==> config.mk <==
export PLATFORM = asap7
export DESIGN_NAME = alu_seq
export DESIGN_NICKNAME = d
export VERILOG_FILES = /design/src/rtl/alu_pkg.sv /design/src/rtl/alu_muldiv_iter.sv /design/src/rtl/alu_seq.sv
export SDC_FILE = /design/constraint.sdc
export NUM_CORES = 1
export LEC_CHECK = 0
export BUFFER_PORTS_ARGS = -buffer_cell BUFx2_ASAP7_75t_R
export CAP_MARGIN = 20
export CORE_ASPECT_RATIO = 0.7
export CORE_MARGIN = 1
export CORE_UTILIZATION = 35
export CORNER = WC
export DETAILED_ROUTE_END_ITERATION = 6
export GPL_ROUTABILITY_DRIVEN = 0
export MAX_ROUTING_LAYER = M5
export PLACE_DENSITY = 0.54
export SYNTH_ARGS = -nofsm -noshare
export SYNTH_HDL_FRONTEND = slang
export SYNTH_SLANG_ARGS = --single-unit
==> constraint.sdc <==
# times in ps, capacitances in fF
create_clock -name clk -period 3360 [get_ports clk]
set_input_delay 504 -clock clk [delete_from_list [all_inputs] [get_ports clk]]
set_output_delay 504 -clock clk [all_outputs]
set_load 1 [all_outputs]
==> src/rtl/alu_pkg.sv <==
// ============================================================================
// Module   : alu_pkg
// Brief    : Shared opcode/state types and default width for alu_seq.
// Revision : 1.0
// ============================================================================
`default_nettype none

package alu_pkg;

  localparam int ALU_WIDTH_DEFAULT = 64;

  typedef enum logic [2:0] {
    OP_ADD  = 3'b000,
    OP_SUB  = 3'b001,
    OP_MUL  = 3'b010,
    OP_DIVU = 3'b011,
    OP_REMU = 3'b100,
    OP_AND  = 3'b101,
    OP_OR   = 3'b110,
    OP_XOR  = 3'b111
  } alu_op_e;

  typedef enum logic [1:0] {
    IDLE = 2'd0,
    BUSY = 2'd1,
    DONE = 2'd2
  } alu_state_e;

endpackage

`default_nettype wire

==> src/rtl/alu_muldiv_iter.sv <==
// ============================================================================
// Module   : alu_muldiv_iter
// Brief    : Bit-serial shift-add multiplier and restoring divider (divider
//            present only when ALU_DIVIDE_EN is defined).
// Revision : 1.0
// ============================================================================
`default_nettype none

module alu_muldiv_iter
  import alu_pkg::*;
#(
  parameter int WIDTH = ALU_WIDTH_DEFAULT
) (
  input  logic             clk,
  input  logic             reset,
  input  logic             start,
  input  alu_op_e          op,
  input  logic [WIDTH-1:0] operand_a,
  input  logic [WIDTH-1:0] operand_b,
  output logic             done,
  output logic [WIDTH-1:0] result
);

  localparam int              CNT_W  = $clog2(WIDTH);
  localparam logic [CNT_W-1:0] C_LAST = CNT_W'(WIDTH - 1);

  // x: product / partial remainder, y: multiplicand / divisor,
  // z: multiplier / dividend-then-quotient
  logic             r_busy;
  logic [CNT_W-1:0] r_cnt;
  logic [WIDTH-1:0] r_x, r_y, r_z;
  logic [WIDTH-1:0] w_x_nxt, w_y_nxt, w_z_nxt;
  logic             w_go, w_is_div;

`ifdef ALU_DIVIDE_EN
  alu_op_e        r_mode;
  logic [WIDTH:0] w_rem_sh, w_diff;

  assign w_go     = start && (op == OP_MUL || op == OP_DIVU || op == OP_REMU);
  assign w_is_div = (op != OP_MUL);
  assign w_rem_sh = {r_x, r_z[WIDTH-1]};
  assign w_diff   = w_rem_sh - {1'b0, r_y};
`else
  assign w_go     = start && (op == OP_MUL);
  assign w_is_div = 1'b0;
`endif

  always_comb begin
    w_x_nxt = r_x + (r_z[0] ? r_y : '0);
    w_y_nxt = r_y << 1;
    w_z_nxt = r_z >> 1;
`ifdef ALU_DIVIDE_EN
    if (r_mode != OP_MUL) begin
      w_y_nxt = r_y;
      if (!w_diff[WIDTH]) begin
        w_x_nxt = w_diff[WIDTH-1:0];
        w_z_nxt = {r_z[WIDTH-2:0], 1'b1};
      end else begin
        w_x_nxt = w_rem_sh[WIDTH-1:0];
        w_z_nxt = {r_z[WIDTH-2:0], 1'b0};
      end
    end
`endif
  end

  // done and result are taken from the final iteration's next values so the
  // top can register them on the same edge the last bit is processed
  assign done = r_busy && (r_cnt == C_LAST);
`ifdef ALU_DIVIDE_EN
  assign result = (r_mode == OP_DIVU) ? w_z_nxt : w_x_nxt;
`else
  assign result = w_x_nxt;
`endif

  always_ff @(posedge clk or posedge reset) begin
    if (reset) begin
      r_busy <= 1'b0;
      r_cnt  <= '0;
      r_x    <= '0;
      r_y    <= '0;
      r_z    <= '0;
`ifdef ALU_DIVIDE_EN
      r_mode <= OP_MUL;
`endif
    end else if (w_go) begin
      r_busy <= 1'b1;
      r_cnt  <= '0;
      r_x    <= '0;
      r_y    <= w_is_div ? operand_b : operand_a;
      r_z    <= w_is_div ? operand_a : operand_b;
`ifdef ALU_DIVIDE_EN
      r_mode <= op;
`endif
    end else if (r_busy) begin
      r_x <= w_x_nxt;
      r_y <= w_y_nxt;
      r_z <= w_z_nxt;
      if (r_cnt == C_LAST) begin
        r_busy <= 1'b0;
        r_cnt  <= '0;
      end else begin
        r_cnt <= r_cnt + 1'b1;
      end
    end
  end

endmodule

`default_nettype wire

==> src/rtl/alu_seq.sv <==
// ============================================================================
// Module   : alu_seq
// Brief    : Multi-cycle valid/ready ALU; DIVU/REMU built only with ALU_DIVIDE_EN.
// Revision : 1.0
// ============================================================================
`default_nettype none

module alu_seq
  import alu_pkg::*;
#(
  parameter int WIDTH = ALU_WIDTH_DEFAULT
) (
  input  logic             clk,
  input  logic             reset,
  input  logic             in_valid,
  output logic             in_ready,
  input  logic [2:0]       op,
  input  logic [WIDTH-1:0] operand_a,
  input  logic [WIDTH-1:0] operand_b,
  output logic             out_valid,
  input  logic             out_ready,
  output logic [WIDTH-1:0] result,
  output logic             flag_zero,
  output logic             flag_div0,
  output logic             flag_unsupported
);

  localparam logic [1:0] C_IDLE = IDLE;
  localparam logic [1:0] C_BUSY = BUSY;
  localparam logic [1:0] C_DONE = DONE;

  logic [1:0]       r_state;
  logic [WIDTH-1:0] r_result;
  logic             r_flag_zero, r_flag_div0, r_flag_unsup;

  alu_op_e          w_op;
  logic [WIDTH-1:0] w_fast_res, w_iter_res;
  logic             w_div0, w_unsup, w_multi, w_accept, w_iter_done;

  assign w_op     = alu_op_e'(op);
  assign w_accept = in_valid && (r_state == C_IDLE);

  always_comb begin
    w_fast_res = '0;
    w_div0     = 1'b0;
    w_unsup    = 1'b0;
    w_multi    = 1'b0;
    case (w_op)
      OP_ADD:  w_fast_res = operand_a + operand_b;
      OP_SUB:  w_fast_res = operand_a - operand_b;
      OP_AND:  w_fast_res = operand_a & operand_b;
      OP_OR:   w_fast_res = operand_a | operand_b;
      OP_XOR:  w_fast_res = operand_a ^ operand_b;
      OP_MUL:  w_multi    = 1'b1;
      OP_DIVU, OP_REMU: begin
`ifdef ALU_DIVIDE_EN
        if (operand_b == '0) begin
          w_div0     = 1'b1;
          w_fast_res = (w_op == OP_DIVU) ? '1 : operand_a;
        end else begin
          w_multi = 1'b1;
        end
`else
        w_unsup = 1'b1;
`endif
      end
      default: w_fast_res = '0;
    endcase
  end

  alu_muldiv_iter #(
    .WIDTH (WIDTH)
  ) u_iter (
    .clk       (clk),
    .reset     (reset),
    .start     (w_accept && w_multi),
    .op        (w_op),
    .operand_a (operand_a),
    .operand_b (operand_b),
    .done      (w_iter_done),
    .result    (w_iter_res)
  );

  always_ff @(posedge clk or posedge reset) begin
    if (reset) begin
      r_state      <= C_IDLE;
      r_result     <= '0;
      r_flag_zero  <= 1'b0;
      r_flag_div0  <= 1'b0;
      r_flag_unsup <= 1'b0;
    end else begin
      case (r_state)
        C_IDLE: if (w_accept) begin
          r_flag_div0  <= w_div0;
          r_flag_unsup <= w_unsup;
          if (w_multi) begin
            r_state <= C_BUSY;
          end else begin
            r_state     <= C_DONE;
            r_result    <= w_fast_res;
            r_flag_zero <= (w_fast_res == '0);
          end
        end
        C_BUSY: if (w_iter_done) begin
          r_state     <= C_DONE;
          r_result    <= w_iter_res;
          r_flag_zero <= (w_iter_res == '0);
        end
        C_DONE: if (out_ready) r_state <= C_IDLE;
        default: r_state <= C_IDLE;
      endcase
    end
  end

  assign in_ready         = (r_state == C_IDLE);
  assign out_valid        = (r_state == C_DONE);
  assign result           = r_result;
  assign flag_zero        = r_flag_zero;
  assign flag_div0        = r_flag_div0;
  assign flag_unsupported = r_flag_unsup;

endmodule

`default_nettype wire
==> results.toml, run 1 <==
[status]
status = "finished clean"

[synthesis]
synth_simple_gate_area_share_pct = 28.9
ys_ff_latch = 267
synth_top_area_share_pct = 20.3
yosysWarnings = 1
avgSynthCellArea_um2 = 0.119
synth_xor_area_share_pct = 9.60
synth_compound_area_share_pct = 30.5
ys.flop_type = "DFFASRHQNx1"
ys_top_cells_by_area = "DFFASRHQNx1 20%, AO21x1 8.8%, XNOR2x2 7.1%"
synth_cells = 4183
async_reset_ff_share_pct = 100
synthesis.area_um2 = 498
synth-seq-area-share_pct = 20.3
yosys.area.top_type = "DFFASRHQNx1"
synth_comb_area_leader = "compound AO/OA/AOI/OAI gates"
yosysMostFrequentCell = "AO21x1"
synth_cell_types = 43
synth_fa_ha_area_share_pct = 2.87
synth_commonest_cells = "501 x AO21x1, 332 x NAND2x1, 331 x BUFx2, 305 x INVx1, 287 x AND2x2"

[cells_and_area]
n_fill_cell = 7153
diodes = 0
syn_to_final_growth_pct = 4.72
nets = 4502
drive_above_1_share_pct = 36.6

[timing]
relSlewSlack_pct = 13.0
tightest_slew_ps = 278
fmax_mhz = 563
setup_tns_ps = 0
hold_viol_final = 0
maxSlewViolCount = 0
timing.hold.ws_ps = 84.6
fin_crit_sh_pct = 52.9
worst_clock_skew_ps = 11.5
setup_violations = 0
grt_setup_unrepaired = "no"
period_minus_slack_ps = 1776

[clocking]
cts_setup_buffers = 0
clock_latency_ps = 116
ctsLongestPathBuffers = 3
cts-resized-gates = 0
cts_root_buffer = "BUFx16f"
cts_tree = "built"
postCtsHoldBufs = 0
clk_pin_slew_ps = 22
numCtsBuffers = 18
cts_num_sinks = 267
cts_htree_levels = 1

[setup_path]
path_cells = "BUFx4 > INVx2 > OR3x1 > BUFx5 > OA31x2 > XNOR2x2 > XNOR2x2 > AND3x1 > AND3x1 > AND4x1 > NOR3x1 > AO221x1 > OR4x1 > OR5x1 > OR4x1 > OR5x1 > OR4x1 > NAND3x1"
arrival_ps = 1851
worstPathRequired_ps = 3435
startpoint_type = "input port"
r2r_setup_slack_ps = 1804
crit_buf_inv = 3
cp_slowest_cell = "OA31x2"
cp_max_fo = 73
cp-endpoint = "flag_zero"
cp-end-kind = "register"
crit_top_cell = "OR4x1"
r2r-end = "flag_zero"
r2r_start = "u_iter.r_z[0]"
path_depth = 18
r2r_cells = 18
cpPeakStageDelay_ps = 124
startpoint = "op[0]"
crit_type = "in -> reg"
crit_family = "simple AND/OR/NAND/NOR gates"

[floorplan]
start_util_pct = 35.3
dieHeight_um = 33.6
placementRows = 116
dieArea_um2 = 1580
die_x_um = 47.1
core_area_um2 = 1410
io_pins = 204

[routing]
antenna_left = 0
drc = 0
route.detailed.wl_per_inst_um = 3.46
first_pass_iters = 7
vias = 42600
drt_iter0_drc = 1144
avgViaCountPerCell = 9.14
routed_wl_mm = 16.2

[job]
drv_cap = 0

[power_and_ir_drop]
power_frac_comb_pct = 70.5
netSwitchingFraction_pct = 42.3
ir_drop_mv = 0.691
p_seq_share_pct = 20.4
p_int_w = 0.000491
p_per_area_nw_per_um2 = 1650
power.leakage_nw = 5030
power_frac_clock_pct = 9.1
switching_power_w = 0.000365

[grt]
grt_max_degree = 84
grt_pass1_vias = 35000
grtUsageTotal_pct = 15.3
grt_pass1_wl_mm = 22.8
grt-ovfl-total = 0

[place]
io_buffers = 202
dpl.hpwl_mm = 12.5

[min_path]
hp-class = "reg -> reg"
[how the worst min path moves through the flow]
stage	start	endpoint	slack (ps)	cells past startpoint
after floorplan	result[60]	result[60]	80	1
after global placement	result[53]	result[53]	85	1
after detailed placement	result[53]	result[53]	86	1
after CTS	result[53]	result[53]	86	1
after global routing	result[62]	result[62]	89	1
final	result[53]	result[53]	85	1
[registers in the layout, summed over array words and instances (netlist names)]
signal / cells
result: 64
u_iter.r_x: 64
u_iter.r_y: 64
u_iter.r_z: 64
u_iter.r_cnt: 6
r_state: 2
flag_unsupported: 1
flag_zero: 1
u_iter.r_busy: 1
[per-layer routing]
| metal | GRT usage (%) | wire, um | vias up |
|---|---|---|---|
| M7 | - | 0 | - |
| M6 | - | 0 | 0 |
| M5 | 1.38 | 308 | 0 |
| M4 | 3.14 | 1830 | 225 |
| M3 | 22.7 | 7390 | 3099 |
| M2 | 29.9 | 6620 | 24300 |
| M1 | - | - | 15100 |
[cells in the final DEF, fill, tap and decap left out, drive strengths merged, types with 14 or more instances in the layout]
cell       count
AO21         501
NAND2        332
INV          313
AND2         287
DFFASRHQN    267
TIEHI        267
BUF          264
OA211        248
XNOR2        221
NOR2         205
OR2          173
AND3         148
OR4          127
MAJ          106
OR3           98
OA21          97
AO32          91
XOR2          77
AND4          67
OAI21         55
AO221         54
AO22          51
AOI21         44
OR5           41
AO31          37
NAND3         30
OA31          26
NOR3          22
AO211         21
AOI211        20
AND5          18
OA22          15
AOI22         14
[power by group through the flow]
stage / clock network (W) / logic, W / registers (W)
after floorplan: 0 / 0.000544 / 0.000156
after global placement: 0 / 0.000601 / 0.000176
after detailed placement: 0 / 0.000602 / 0.000176
after CTS: 0.0000797 / 0.000604 / 0.000175
after global routing: 0.0000825 / 0.000632 / 0.000178
final: 0.0000787 / 0.000607 / 0.000175
[cells by family (layout without fill, tap and decap cells)]
family,count (synthesis),count (layout)
AO/OA/AOI/OAI,1308,1308
XOR/XNOR,298,298
adder cells (fa/ha/maj),108,108
buffers and inverters,652,580
flip-flops,267,267
other,2,268
AND/OR/NAND/NOR,1548,1548
[stage by stage]
stage / setup WS (ps) / std cells / total power, W / util, % / area [um^2]
after floorplan: 1557 / 4449 / 0.000701 / - / 510
after global placement: 1532 / 4636 / 0.000778 / 36.2 / 511
after CTS: 1639 / 4668 / 0.000859 / 37.0 / 522
after detailed placement: 1516 / 4636 / 0.000778 / 36.2 / 511
after global routing: 1576 / 4668 / 0.000893 / 37.0 / 522
final: 1584 / 4668 / 0.000861 / 37.0 / 522
[layout make-up]
class / count / area (um^2) / area share [%]
flip-flops and latches: 267 / 101 / 19.4
inverters: 305 / 13.5 / 2.59
repair buffers: 243 / 18.6 / 3.57
multi-input cells: 3262 / 358 / 68.6
tie cells: 268 / 11.7 / 2.25
well taps: 291 / 8.49 / 1.63
clock inverters: 11 / 1.91 / 0.366
clock buffers: 21 / 8.37 / 1.60
(Power assumes the default switching activity.)
==> run 2: changes to the inputs <==
--- a/config.mk
+++ b/config.mk
@@ -14,7 +14,7 @@
 export DETAILED_ROUTE_END_ITERATION = 6
 export GPL_ROUTABILITY_DRIVEN = 0
 export MAX_ROUTING_LAYER = M5
-export PLACE_DENSITY = 0.54
+export PLACE_DENSITY = 0.56
 export SYNTH_ARGS = -nofsm -noshare
 export SYNTH_HDL_FRONTEND = slang
 export SYNTH_SLANG_ARGS = --single-unit
==> constraint.sdc (replaced) <==
# times in ps, capacitances in fF
create_clock -name clk -period 1600 [get_ports clk]
set_input_delay 240 -clock clk [delete_from_list [all_inputs] [get_ports clk]]
set_output_delay 240 -clock clk [all_outputs]
set_load 1 [all_outputs]
==> run 2 against run 1 <==
Net effect: the flow now finishes with violations (slew limit); worst setup slack worse by 1400 ps; critical path depth unchanged; final area up 0.13%; power up 110%; wire length down 0.74%; highest routed layer unchanged; non-clock buffer count up 6; first-iteration DRC count up 17%; register-to-register slack worse by 1600 ps; die area unchanged; critical endpoint unchanged; global-route usage down 0.15 points; utilization about the same.
==> results.toml, run 2 (synthesis results as in run 1) <==
[timing]
fin_crit_sh_pct = 85.8
hold_viol_final = 0
worst_clock_skew_ps = 11.4
fin_ws_ps = 227
maxSlewViolCount = 22
setup_violations = 0
period_minus_slack_ps = 1373
tightest_slew_ps = 329
timing.hold.ws_ps = 85.1
fmax_mhz = 728
relSlewSlack_pct = -2.90
grt_setup_unrepaired = "no"
setup_tns_ps = 0

[setup_path]
r2r_cells = 18
cp-end-kind = "register"
worstPathRequired_ps = 1673
startpoint_type = "register"
startpoint = "u_iter.r_z[0]"
arrival_ps = 1446
cp_max_fo = 7
r2r_start = "u_iter.r_z[0]"
crit_type = "reg -> reg"

[power_and_ir_drop]
ir_drop_mv = 1.45
power_frac_clock_pct = 9.2
p_per_area_nw_per_um2 = 3460
netSwitchingFraction_pct = 42.3
switching_power_w = 0.000763
p_int_w = 0.00104
p_seq_share_pct = 20.3
power.leakage_nw = 5050
power_frac_comb_pct = 70.5

[place]
place_ws_ps = 156
io_buffers = 202
placed_cell_area_um2 = 512
place_inst = 4642
dpl.hpwl_mm = 12.5

[floorplan]
io_pins = 204
die_x_um = 47.1
dieArea_um2 = 1580
core_area_um2 = 1410
dieHeight_um = 33.6
start_util_pct = 35.3
placementRows = 116

[grt]
busiest_layer = "M2"
grt_max_degree = 81
grt_util_m2_pct = 30.2
use_m4_pct = 2.80
grt_pass1_wl_mm = 22.6
grtUsageTotal_pct = 15.1
grt-ovfl-total = 0
m3_usage_pct = 22.3
grt_pass1_vias = 34900

[clocking]
clock_latency_ps = 115
cts-resized-gates = 0
cts_tree = "built"
postCtsHoldBufs = 0
clk_pin_slew_ps = 22
numCtsBuffers = 18
cts_setup_buffers = 0
cts_htree_levels = 1
cts_root_buffer = "BUFx16f"
cts_num_sinks = 267
ctsLongestPathBuffers = 3

[status]
status = "complete, but fails checks"
violations = "slew limit"

[cells_and_area]
seqCellArea_um2 = 101
nets = 4508
n_fill_cell = 7178
diodes = 0
design_area_um2 = 522
final_common_cell = "AO21x1"
stdcell_count = 4674
drive_above_1_share_pct = 36.7
multi_input_area_um2 = 358
syn_to_final_growth_pct = 4.85
mostFrequentLayoutCells = "501 x AO21x1, 332 x NAND2x1, 299 x INVx1, 287 x AND2x2"

[routing]
routed_wl_mm = 16.0
drc = 0
wl_m2_mm = 6.62
first_pass_iters = 4
wl_m4_mm = 1.73
drt_iter0_drc = 1338
vias = 42900
antenna_left = 0
m3_length_mm = 7.36
avgViaCountPerCell = 9.18
route.detailed.wl_per_inst_um = 3.43

[job]
drv_cap = 0

[min_path]
hp-class = "reg -> reg"
hold_path_depth = 1
min-delay-start = "result[61]"
run 2: cell types whose count changed in the layout (fill, tap and decap cells not counted), sizes merged:
cell,before,now
INV,313,308
CKINVDC,3,2
BUF,264,276
run 2: critical path, stage by stage (launching register included):
cell and delay (ps):
DFFASRHQNx1 143, OR3x1 79, FAx1 57, INVx1 36, AO21x1 37, OA33x2 59, AO22x1 55, AO221x1 76
AOI21x1 55, AOI211x1 66, XNOR2x2 66, OR5x1 72, OR5x1 73, OR5x1 86, OR5x1 83, OR5x1 73
OR5x1 80, OR5x1 92, NAND3x1 36
run 2: power by group through the flow:
stage | Clock, W | Sequential [W] | Combinational [W]
6_report | 0.000166 | 0.000367 | 0.00127
5_1_grt | 0.000174 | 0.000373 | 0.00132
4_1_cts | 0.000168 | 0.000366 | 0.00126
3_5_place_dp | 0 | 0.000369 | 0.00126
3_3_place_gp | 0 | 0.000369 | 0.00126
2_1_floorplan | 0 | 0.000327 | 0.00114
run 2: layout make-up:
cell class              count  share of cell area, %
clock inverters             5                  0.193
clock buffers              27                   1.74
repair buffers            249                   3.74
inverters                 305                   2.59
flip-flops and latches    267                   19.4
well taps                 291                   1.62
multi-input cells        3262                   68.5
tie cells                 268                   2.24
run 2: worst paths after layout:
check	slack, ps	endpoint
hold reg to reg	85	result[61]
min in group asynchronous	165	u_iter.r_z[60]
setup reg to reg	227	flag_zero
setup / recovery	227	flag_zero
hold / removal	85	result[61]
max in group asynchronous	1124	result[16]
run 2: layer usage:
| layer | vias to the layer above | share of wire, % |
|---|---|---|
| M7 | - | 0 |
| M6 | 0 | 0 |
| M5 | 0 | 2.0 |
| M4 | 236 | 11 |
| M3 | 3132 | 46 |
| M2 | 24500 | 41 |
| M1 | 15100 | - |
run 2: per-stage QoR:
stage / power, W / utilization (%)
6_report: 0.00181 / 37.0
5_1_grt: 0.00187 / 37.0
4_1_cts: 0.00180 / 37.0
3_5_place_dp: 0.00163 / 36.3
3_3_place_gp: 0.00163 / 36.3
2_1_floorplan: 0.00147 / -
==> run 3: changes to the inputs <==
==> constraint.sdc (replaced) <==
# times in ps, capacitances in fF
create_clock -name clk -period 1100 [get_ports clk]
set_input_delay 165 -clock clk [delete_from_list [all_inputs] [get_ports clk]]
set_output_delay 165 -clock clk [all_outputs]
set_load 1 [all_outputs]
==> run 3 against run 2 <==
Net effect: largest cell class unchanged; non-clock buffer count is 996 higher; final area up 15%; the flow finishes with violations (setup timing); die area unchanged; critical path depth is 1 higher; maximum frequency grew 14%; via count grew 8.5%.
==> results.toml, run 3 (synthesis results as in run 1) <==
[status]
status = "complete, but fails checks"
violations = "setup timing"

[grt]
grt_pass1_wl_mm = 23.8
grt_pass1_vias = 39000
grt_max_degree = 119
grtUsageTotal_pct = 15.8
grt-ovfl-total = 0

[floorplan]
placementRows = 116
core_area_um2 = 1410
dieHeight_um = 33.6
start_util_pct = 35.3
die_x_um = 47.1
dieArea_um2 = 1580
io_pins = 204

[clocking]
cts_tree = "built"
cts_htree_levels = 1
cts_num_sinks = 267
cts_root_buffer = "BUFx16f"
clk_pin_slew_ps = 23
numCtsBuffers = 18
ctsLongestPathBuffers = 3
postCtsHoldBufs = 0
clock_latency_ps = 117

[setup_path]
cp_max_fo = 31
worstPathRequired_ps = 1176
startpoint_type = "register"
crit_type = "reg -> reg"
arrival_ps = 1282
cp-end-kind = "register"

[routing]
avgViaCountPerCell = 8.21
drt_iter0_drc = 1221
drc = 0
antenna_left = 0
first_pass_iters = 6
route.detailed.wl_per_inst_um = 2.93
routed_wl_mm = 16.6
vias = 46600

[cells_and_area]
drive_above_1_share_pct = 48.5
stdcell_count = 5670
n_fill_cell = 7473
syn_to_final_growth_pct = 20.4
nets = 5504
diodes = 0
design_area_um2 = 600
mostFrequentLayoutCells = "1065 x BUFx2, 500 x AO21x1, 331 x NAND2x1, 299 x INVx1, 287 x AND2x2"
final_common_cell = "BUFx2"

[timing]
timing.hold.ws_ps = 84.3
grt_setup_unrepaired = "yes"
fmax_mhz = 830
worst_clock_skew_ps = 12.8
fin_crit_sh_pct = 110
setup_tns_ps = -105
setup_violations = 1
fin_ws_ps = -105
hold_viol_final = 0
tightest_slew_ps = 267
maxSlewViolCount = 0
relSlewSlack_pct = 16.7
period_minus_slack_ps = 1205

[place]
place_inst = 5633
dpl.hpwl_mm = 13.4
placed_cell_area_um2 = 589
io_buffers = 202

[power_and_ir_drop]
ir_drop_mv = 2.31
power.leakage_nw = 6400
p_per_area_nw_per_um2 = 4930
finalPower_w = 0.00296

[job]
drv_cap = 0

[min_path]
hp-class = "reg -> reg"
run 3: cell types whose count changed in the layout (fill, tap and decap cells not counted), sizes merged:
cell / delta
CKINVDC: -1
BUF: +993
INV: +4
run 3: power breakdown:
group / internal (W) / switching [W] / leakage, nW
Clock: 0.000141 / 0.0000957 / 206
Combinational: 0.00123 / 0.000987 / 5530
Sequential: 0.000397 / 0.000105 / 665
Total: 0.00176 / 0.00119 / 6400
run 3: layout make-up:
type	instances	area, um^2	area share [%]
Clock buffer	24	8.56	1.43
Clock inverter	8	1.06	0.178
Inverter	305	13.5	2.26
Multi-Input combinational cell	3262	358	59.7
Sequential cell	267	101	16.9
Tap cell	291	8.49	1.42
Tie cell	268	11.7	1.95
Timing Repair Buffer	1245	97.2	16.2
run 3: worst paths after layout:
path                          startpoint             end  slack (ps)  cells after the start
max in group asynchronous          reset  u_iter.r_x[10]         800                      3
setup reg to reg           u_iter.r_z[0]       flag_zero        -105                     19
setup / recovery           u_iter.r_z[0]       flag_zero        -105                     19
hold / removal                result[61]      result[61]          84                      1
min in group asynchronous          reset  u_iter.r_z[57]          88                      2
hold reg to reg               result[61]      result[61]          84                      1
run 3: critical path: stages (launching register included):
cell and delay (ps):
DFFASRHQNx1 100, BUFx2 46, BUFx6f 44, BUFx12f 54
NOR2x1 19, XNOR2x2 63, AO32x1 59, AO22x1 44
OA211x2 63, NOR3x1 22, AO221x1 57, AO21x1 48
XNOR2x2 67, OR5x1 62, OR5x1 88, OR5x1 72
OR5x1 60, OR5x1 67, OR5x1 78, NAND3x1 25
run 3: stage by stage:
step | util, % | setup slack, ps
after floorplan | - | -340
after global placement | 41.8 | -185
after detailed placement | 41.8 | -194
after CTS | 42.5 | -90.0
after global routing | 42.5 | -123
final | 42.5 | -105
run 3: repair_timing:
action,CTS,global route
gates cloned,0,2
endpoints found under the setup margin,2,2
gates resized for setup,12,5
pin swaps,21,11
setup buffers,1,2
run 3: per-layer routing:
| metal | track usage (%) | vias up | wire length [um] |
|---|---|---|---|
| M7 | - | - | 0 |
| M6 | - | 0 | 0 |
| M5 | 1.73 | 0 | 410 |
| M4 | 2.43 | 273 | 1790 |
| M3 | 23.9 | 3171 | 7720 |
| M2 | 30.9 | 26100 | 6710 |
| M1 | - | 17100 | - |
